--- src/rtl/posicion_gen.sv ---
// posicion_gen: multi-channel position sequencer.
// A shared prescaler produces a base tick. Each channel divides that tick by
// its own speed value and, on every step, advances its position according to
// its mode: toggle, wrap-up, wrap-down or bounce. Positions always stay within
// 0..MAXPOS. The tick only gates updates; it is never used as a clock.
module posicion_gen #(
  parameter int CLK_DIV = 25000000,
  parameter int CH      = 4,
  parameter int PW      = 4,
  parameter int SW      = 3,
  parameter int MAXPOS  = 2**PW-1
) (
  input  logic               clk,
  input  logic               rst_n,
  input  logic [CH-1:0]      enable,
  input  logic [CH*SW-1:0]   speed,
  input  logic [CH*2-1:0]    mode,
  output logic [CH*PW-1:0]   posicion,
  output logic [CH-1:0]      step,
  output logic               tick
);

  localparam int              PRE_W    = (CLK_DIV > 1) ? $clog2(CLK_DIV) : 1;
  localparam logic [PRE_W-1:0] PRE_LAST = PRE_W'(CLK_DIV - 1);
  localparam logic [PRE_W-1:0] PRE_ONE  = PRE_W'(1);
  localparam logic [PW-1:0]   MAXP     = PW'(MAXPOS);
  localparam logic [PW-1:0]   POS_ONE  = PW'(1);
  localparam logic [SW-1:0]   CNT_ONE  = SW'(1);

  localparam logic [1:0] MODE_TOGGLE = 2'b00;
  localparam logic [1:0] MODE_UP     = 2'b01;
  localparam logic [1:0] MODE_DOWN   = 2'b10;
  localparam logic [1:0] MODE_BOUNCE = 2'b11;

  // Shared prescaler and registered base tick
  logic [PRE_W-1:0] r_pre;
  logic             r_tick;

  // Per-channel state
  logic [SW-1:0]    r_cnt  [CH];
  logic [PW-1:0]    r_pos  [CH];
  logic [CH-1:0]    r_dir;   // 1 = moving up (bounce mode only)
  logic [CH-1:0]    r_step;

  // Per-channel combinational next state
  logic [SW-1:0]    w_spd     [CH];
  logic [1:0]       w_mode    [CH];
  logic [CH-1:0]    w_fire;
  logic [SW-1:0]    w_cnt_nxt [CH];
  logic [PW:0]      w_adv     [CH];

  // Next {dir, position} for one step of a channel in the given mode.
  // Only bounce mode looks at or changes the direction bit; every branch
  // lands inside 0..MAXPOS when the current position is in range.
  function automatic logic [PW:0] f_advance(input logic [1:0]    md,
                                            input logic [PW-1:0] pos,
                                            input logic          dir);
    logic [PW-1:0] p;
    logic          d;
    p = pos;
    d = dir;
    case (md)
      MODE_TOGGLE: p = (pos == '0) ? MAXP : '0;
      MODE_UP:     p = (pos == MAXP) ? '0 : pos + POS_ONE;
      MODE_DOWN:   p = (pos == '0) ? MAXP : pos - POS_ONE;
      default: begin
        if (dir) begin
          if (pos == MAXP) begin
            p = MAXP - POS_ONE;
            d = 1'b0;
          end else begin
            p = pos + POS_ONE;
          end
        end else begin
          if (pos == '0) begin
            p = POS_ONE;
            d = 1'b1;
          end else begin
            p = pos - POS_ONE;
          end
        end
      end
    endcase
    return {d, p};
  endfunction

  // Prescaler: count 0..CLK_DIV-1 and flag the terminal count as next cycle's tick
  always_ff @(posedge clk) begin
    if (!rst_n) begin
      r_pre  <= '0;
      r_tick <= 1'b0;
    end else begin
      r_tick <= (r_pre == PRE_LAST);
      r_pre  <= (r_pre == PRE_LAST) ? '0 : r_pre + PRE_ONE;
    end
  end

  // Channel decode: divider compare, next divider count and next position
  always_comb begin
    w_fire = '0;
    for (int i = 0; i < CH; i++) begin
      w_spd[i]     = speed[i*SW +: SW];
      w_mode[i]    = mode[i*2 +: 2];
      w_cnt_nxt[i] = r_cnt[i];
      w_adv[i]     = f_advance(w_mode[i], r_pos[i], r_dir[i]);
      if (!enable[i]) begin
        // Disabled channels restart their divider from zero on re-enable
        w_cnt_nxt[i] = '0;
      end else if (r_tick) begin
        // Compare with >= so a speed lowered below cnt fires on this tick
        // rather than letting cnt run around the counter range
        if (r_cnt[i] >= w_spd[i]) begin
          w_fire[i]    = 1'b1;
          w_cnt_nxt[i] = '0;
        end else begin
          w_cnt_nxt[i] = r_cnt[i] + CNT_ONE;
        end
      end
    end
  end

  // Channel registers: position and step pulse update together on a fire
  always_ff @(posedge clk) begin
    if (!rst_n) begin
      r_dir  <= '1;
      r_step <= '0;
      for (int i = 0; i < CH; i++) begin
        r_cnt[i] <= '0;
        r_pos[i] <= '0;
      end
    end else begin
      r_step <= w_fire;
      for (int i = 0; i < CH; i++) begin
        r_cnt[i] <= w_cnt_nxt[i];
        if (w_fire[i]) begin
          r_pos[i] <= w_adv[i][PW-1:0];
          r_dir[i] <= w_adv[i][PW];
        end
      end
    end
  end

  // Output packing of the registered channel state
  always_comb begin
    posicion = '0;
    for (int i = 0; i < CH; i++) begin
      posicion[i*PW +: PW] = r_pos[i];
    end
  end

  assign step = r_step;
  assign tick = r_tick;

endmodule

--- config.mk ---
export PLATFORM = ihp-sg13g2
export DESIGN_NAME = posicion_gen
export DESIGN_NICKNAME = d
export VERILOG_FILES = /design/src/rtl/posicion_gen.sv
export SDC_FILE = /design/constraint.sdc
export NUM_CORES = 1
export LEC_CHECK = 0
export BUFFER_PORTS_ARGS = -buffer_cell sg13g2_buf_2
export CAP_MARGIN = 20
export CORE_MARGIN = 22
export CORE_UTILIZATION = 29
export CTS_CLUSTER_DIAMETER = 80
export DETAILED_ROUTE_END_ITERATION = 8
export GPL_TIMING_DRIVEN = 0
export PLACE_DENSITY = 0.46
export SLEW_MARGIN = 10
export SYNTH_ARGS = -nofsm -noshare
export SYNTH_HDL_FRONTEND = slang
export SYNTH_SLANG_ARGS = --single-unit
--- constraint.sdc ---
create_clock -name clk -period 1.1 [get_ports clk]
set_clock_uncertainty 0.1 [all_clocks]
set_input_delay 0 -clock clk [delete_from_list [all_inputs] [get_ports clk]]
set_output_delay 0 -clock clk [all_outputs]
set_load 0.005 [all_outputs]
# --- Yosys cells after proc, flatten, opt, wreduce, memory -nomap -nowiden ---
# Memory sizes are Yosys's and may differ from the RTL's.
# Cells that the tools add are included.
word_totals:
  register_bits: 34
  mem_bits_rw: 28
  input_bits: 26
  out_inout_bits: 21
  elab_cells: 155
  n_memories: 2
op_classes:
  add_sub_neg: 13
  n_lt_le_gt_ge: 4
  n_eq_ne: 13
  n_mux: 86
  n_bitwise: 13
  reduce_logical: 17
mem_list:
  columns: ["memory", "words", "word_bits", "read_ports", "rd_ports_with_merged_regs", "wr", "line_no", "source"]
  rows:
  - ["r_pos", 4, 4, 4, 0, 4, "41", "logic [PW-1:0] r_pos [CH];"]
  - ["r_cnt", 4, 3, 4, 0, 4, "40", "logic [SW-1:0] r_cnt [CH];"]
ops:
  columns: ["op", "n"]
  rows:
  - ["two-way mux 4 bit", 28]
  - ["two-way mux 3 bit", 16]
  - ["case mux 4 bit (3 select lines)", 4]
  - ["two-way mux 1 bit", 38]
  - ["adder 25 x 1 -> 25 bit, second input constant", 1]
  - ["== test 25 bit, second input constant", 1]
  - ["adder 4 x 1 -> 4 bit, second input constant", 4]
  - ["== test 4 bit, second input constant", 4]
  - ["zero test 4 bit", 4]
  - ["subtractor 4 x 1 -> 4 bit, second input constant", 4]
  - ["adder 3 x 1 -> 3 bit, second input constant", 4]
  - ["greater-or-equal comparator 3 bit", 4]
  - ["OR reduction 3 bit", 4]
  - ["== test 2 x 1 -> 1 bit, second input constant", 4]
  - ["== test 2 bit, second input constant", 4]
  - ["zero test 2 bit", 4]
  - ["bitwise OR 1 bit", 8]
  - ["AND reduction 2 bit", 4]
  - ["inverter 1 bit", 5]
  - ["OR reduction 2 bit", 1]

# --- Logic depth before layout (Yosys ltp) ---
depth:
  word_depth: 8
  mapped_depth: 8
  depth_no_buf: 5

# --- Least setup slack after synthesis ---
# OpenSTA, ideal clock, no wires.
synth_timing:
  kind: "register to register"
  start: "register r_pre[1]"
  end: "register r_pre[19]"
  arrival_ns: 0.996
  path_slack_ns: -0.116
  path_stages_with_launch: 8
  path_buffers: 2
  cell_sequence: "dfrbpq_1 -> nand4_1 -> buf_4 -> nor4_2 -> buf_8 -> nand4_1 -> xor2_1 -> nor2_2"
synth_between:
  elab_chain_len: 2
  elab_cells_between_ends: 3
synth_rtl:
  columns: ["item", "line_no", "source"]
  rows:
  - ["start: declaration", "36", "logic [PRE_W-1:0] r_pre;"]
  - ["start signal: assignment", "94", "r_pre <= (r_pre == PRE_LAST) ? '0 : r_pre + PRE_ONE;"]
  - ["branches (longest 2 deep; another with adder 25 x 1 -> 25 bit)", null, null]
# Parallel ways; which one is timed is not known.
# A chain may end at the register's enable or synchronous reset.

# --- Final worst setup path ---
layout_timing:
  start: "register r_pre[11]"
  end: "register r_pre[16]"
# Same word-level chain as after synthesis.

==> impl_metrics.ini <==
[sta]
period_share_pct = 122
worstMarginPinSlew_ns = 0.286
fin_crit_ns = 1.34
whs_ns = 0.00675
max_freq_mhz = 746
setup_viol_count_final = 26
slew_viol_final = 0
drv_fanout = 1
rsz0062_at_grt = true
slew-limit-headroom_pct = 88.6
tns_ns = -5.14
setup_ws_ns = -0.240
final_hold_viol_count = 0

[yosys]
yosysMostFrequentCell = dfrbpq_1
synth_top_flop_cell = dfrbpq_1
ys_types = 31
syn-cell-area_mm2 = 0.00765
postSynthCellCount = 542
yosys_warnings = 1
seq_area_frac_synth_pct = 39.7
avgSynthCellArea_um2 = 14.1
synthTopCellsByArea = dfrbpq_1 (40%), a21oi_1 (4.6%), nand3_1 (4.4%), nand4_1 (4.3%), nor2_1 (4.0%)
synth_common_cells = dfrbpq_1 (62), nor2_1 (42), nand2_1 (41)
ys_ff_latch = 62
synth_top_area_share_pct = 39.7
yosysTopAreaCell = dfrbpq_1

[worst_setup_path]
cp_max_fo = 8
start_kind = flop
path_class = flop to flop
worst_path_max_delay_cell = dfrbpq_2
cp-end-kind = flop
arrival_ns = 1.42
cpPeakStageDelay_ns = 0.20
worstPathRequired_ns = 1.18
cp_cell_sequence = nand4_1 > buf_2 > buf_1 > nor4_2 > and4_1 > nand2b_1 > buf_8 > buf_16 > buf_16 > nor2_2
cp_common_cell = buf_16

[clock_network]
cts_root_buffer = buf_8
cts-buffers-inserted = 17
cts_sinks = 62
h-tree-depth = 4
cts_buffer_depth = 2
cts_tree = built
path_clk_slew_ns = 0.03
clock_latency_ns = 0.30

[layout]
n_fill_cell = 1584
area_growth_pct = 48.8
antenna_cells = 0
nets = 813
fin_cells = 799
drive_gt1_share_pct = 26.9
finish.instance_area_mm2 = 0.0114

[hold_path]
hold_class = input pin to flop

[routing]
wl_per_cell_um = 21.8
vias_per_cell = 5.63
drt_wl_total_um = 17500
first_pass_iters = 5
num_vias = 4497
drcViolationCount = 0
drt_iter0_drc = 332
ant_nets = 0

[die]
taps = 0
die_y_um = 206
die_w_um = 206
std_cell_rows = 42
num_io_pins = 47
coreArea_mm2 = 0.0258
die_area_mm2 = 0.0426
start_util_pct = 29.7

[run_status]
violations = max-fanout violations, negative setup slack
status = finished, violations left

[grt]
grt.total_usage_pct = 5.41
first_global_vias = 4258
grt_max_degree = 17
antenna_found_initial = 0
grt_pass1_wl_um = 26700
overflow = 0

[power_and_ir_drop]
power_density_mw_per_mm2 = 577
p_leak_nw = 980
vdd_ir_drop_max_uv = 5100

[placement]
dpl.hpwl_um = 11900
place.gp.congestion = 0.483
place_area_mm2 = 0.00874
io_buffers = 37
dp_cells = 675

[run]
drv_cap = 0
## routing by layer
layer	up-vias	wire length, µm	GRT usage, %
Metal4	0	669	0
Metal5	-	0	0
Metal3	138	6960	7.83
Metal1	2362	-	-
Metal2	1997	9830	14.6
## where the power goes
part | internal (mW) | switching (mW) | total, mW
Clock | 2.30 | 0.894 | 3.20
Sequential | 3.05 | 0.00307 | 3.05
Combinational | 0.156 | 0.161 | 0.316
## path summary, 6_finish.rpt
kind / startpoint / to / depth (start not counted) / slack [ns]
setup / recovery: r_pre[11] / r_pre[16] / 10 / -0.24
hold / removal: rst_n / r_cnt[0][0] / 4 / 0.007
setup reg to reg: r_pre[11] / r_pre[16] / 10 / -0.24
hold reg to reg: r_cnt[1][2] / r_cnt[1][2] / 2 / 0.22
## metrics by stage
stage	utilization (%)	worst slack, ns	power (mW)
after floorplan	-	-0.0419	3.23
after global placement	32.9	-0.190	3.28
after detailed placement	33.9	-0.470	3.30
after CTS	41.8	-0.214	6.63
after global routing	44.2	-0.333	6.77
final	44.2	-0.240	6.56
## logic make-up after synthesis
| family | synth area share, % |
|---|---|
| buffers and inverters | 7.71 |
| multiplexers | 1.19 |
| AND/OR/NAND/NOR | 33.7 |
| other | 0.0949 |
| XOR/XNOR | 5.32 |
| AO/OA/AOI/OAI | 12.2 |
| flip-flops | 39.7 |
## flip-flops by register name, summed over array words and instances (netlist names)
register / flops
step: 4
tick: 1
r_pre: 25
r_dir: 4
r_pos: 16
r_cnt: 12
## area by class of cell
cell class | count | area [µm²] | share of cell area [%]
Clock buffer | 29 | 836 | 7.35
Buffer | 39 | 581 | 5.10
Multi-Input combinational cell | 407 | 4250 | 37.3
Inverter | 23 | 129 | 1.13
Timing Repair Buffer | 175 | 2030 | 17.8
Clock inverter | 2 | 10.9 | 0.0957
Sequential cell | 62 | 3100 | 27.2
Tie cell | 62 | 450 | 3.95
## critical path: cells and delay by family, from the launching register on
family | cells | cell delay (ns)
buffers and inverters | 5 | 0.42
flip-flops | 1 | 0.20
AND/OR/NAND/NOR | 5 | 0.50
## placed cells by master (no fill, tap or decap), types with 10 or more instances in the layout
| cell | count |
|---|---|
| a22oi_1 | 11 |
| dlygate4sd3_1 | 16 |
| nand4_1 | 30 |
| buf_8 | 30 |
| buf_1 | 105 |
| dfrbpq_1 | 30 |
| nor3_1 | 15 |
| and2_1 | 18 |
| inv_1 | 23 |
| buf_2 | 61 |
| nor2b_1 | 28 |
| nand3_1 | 37 |
| a221oi_1 | 10 |
| a21oi_1 | 29 |
| nand2b_1 | 27 |
| dfrbpq_2 | 32 |
| buf_16 | 23 |
| a21oi_2 | 10 |
| nand2_1 | 36 |
| nor2_2 | 25 |
| nor2_1 | 25 |
| tiehi | 62 |
| xor2_1 | 20 |
| o21ai_1 | 32 |
## what timing repair did
item                                    in CTS  in global routing
endpoints found under the hold margin       30                  0
hold buffers                                16                  0
pin swaps                                   64                 46
endpoints found under the setup margin      56                 52
setup buffers                               43                 49
resized for setup                          129                 56
No activity file was read; power rests on OpenSTA's default activity.
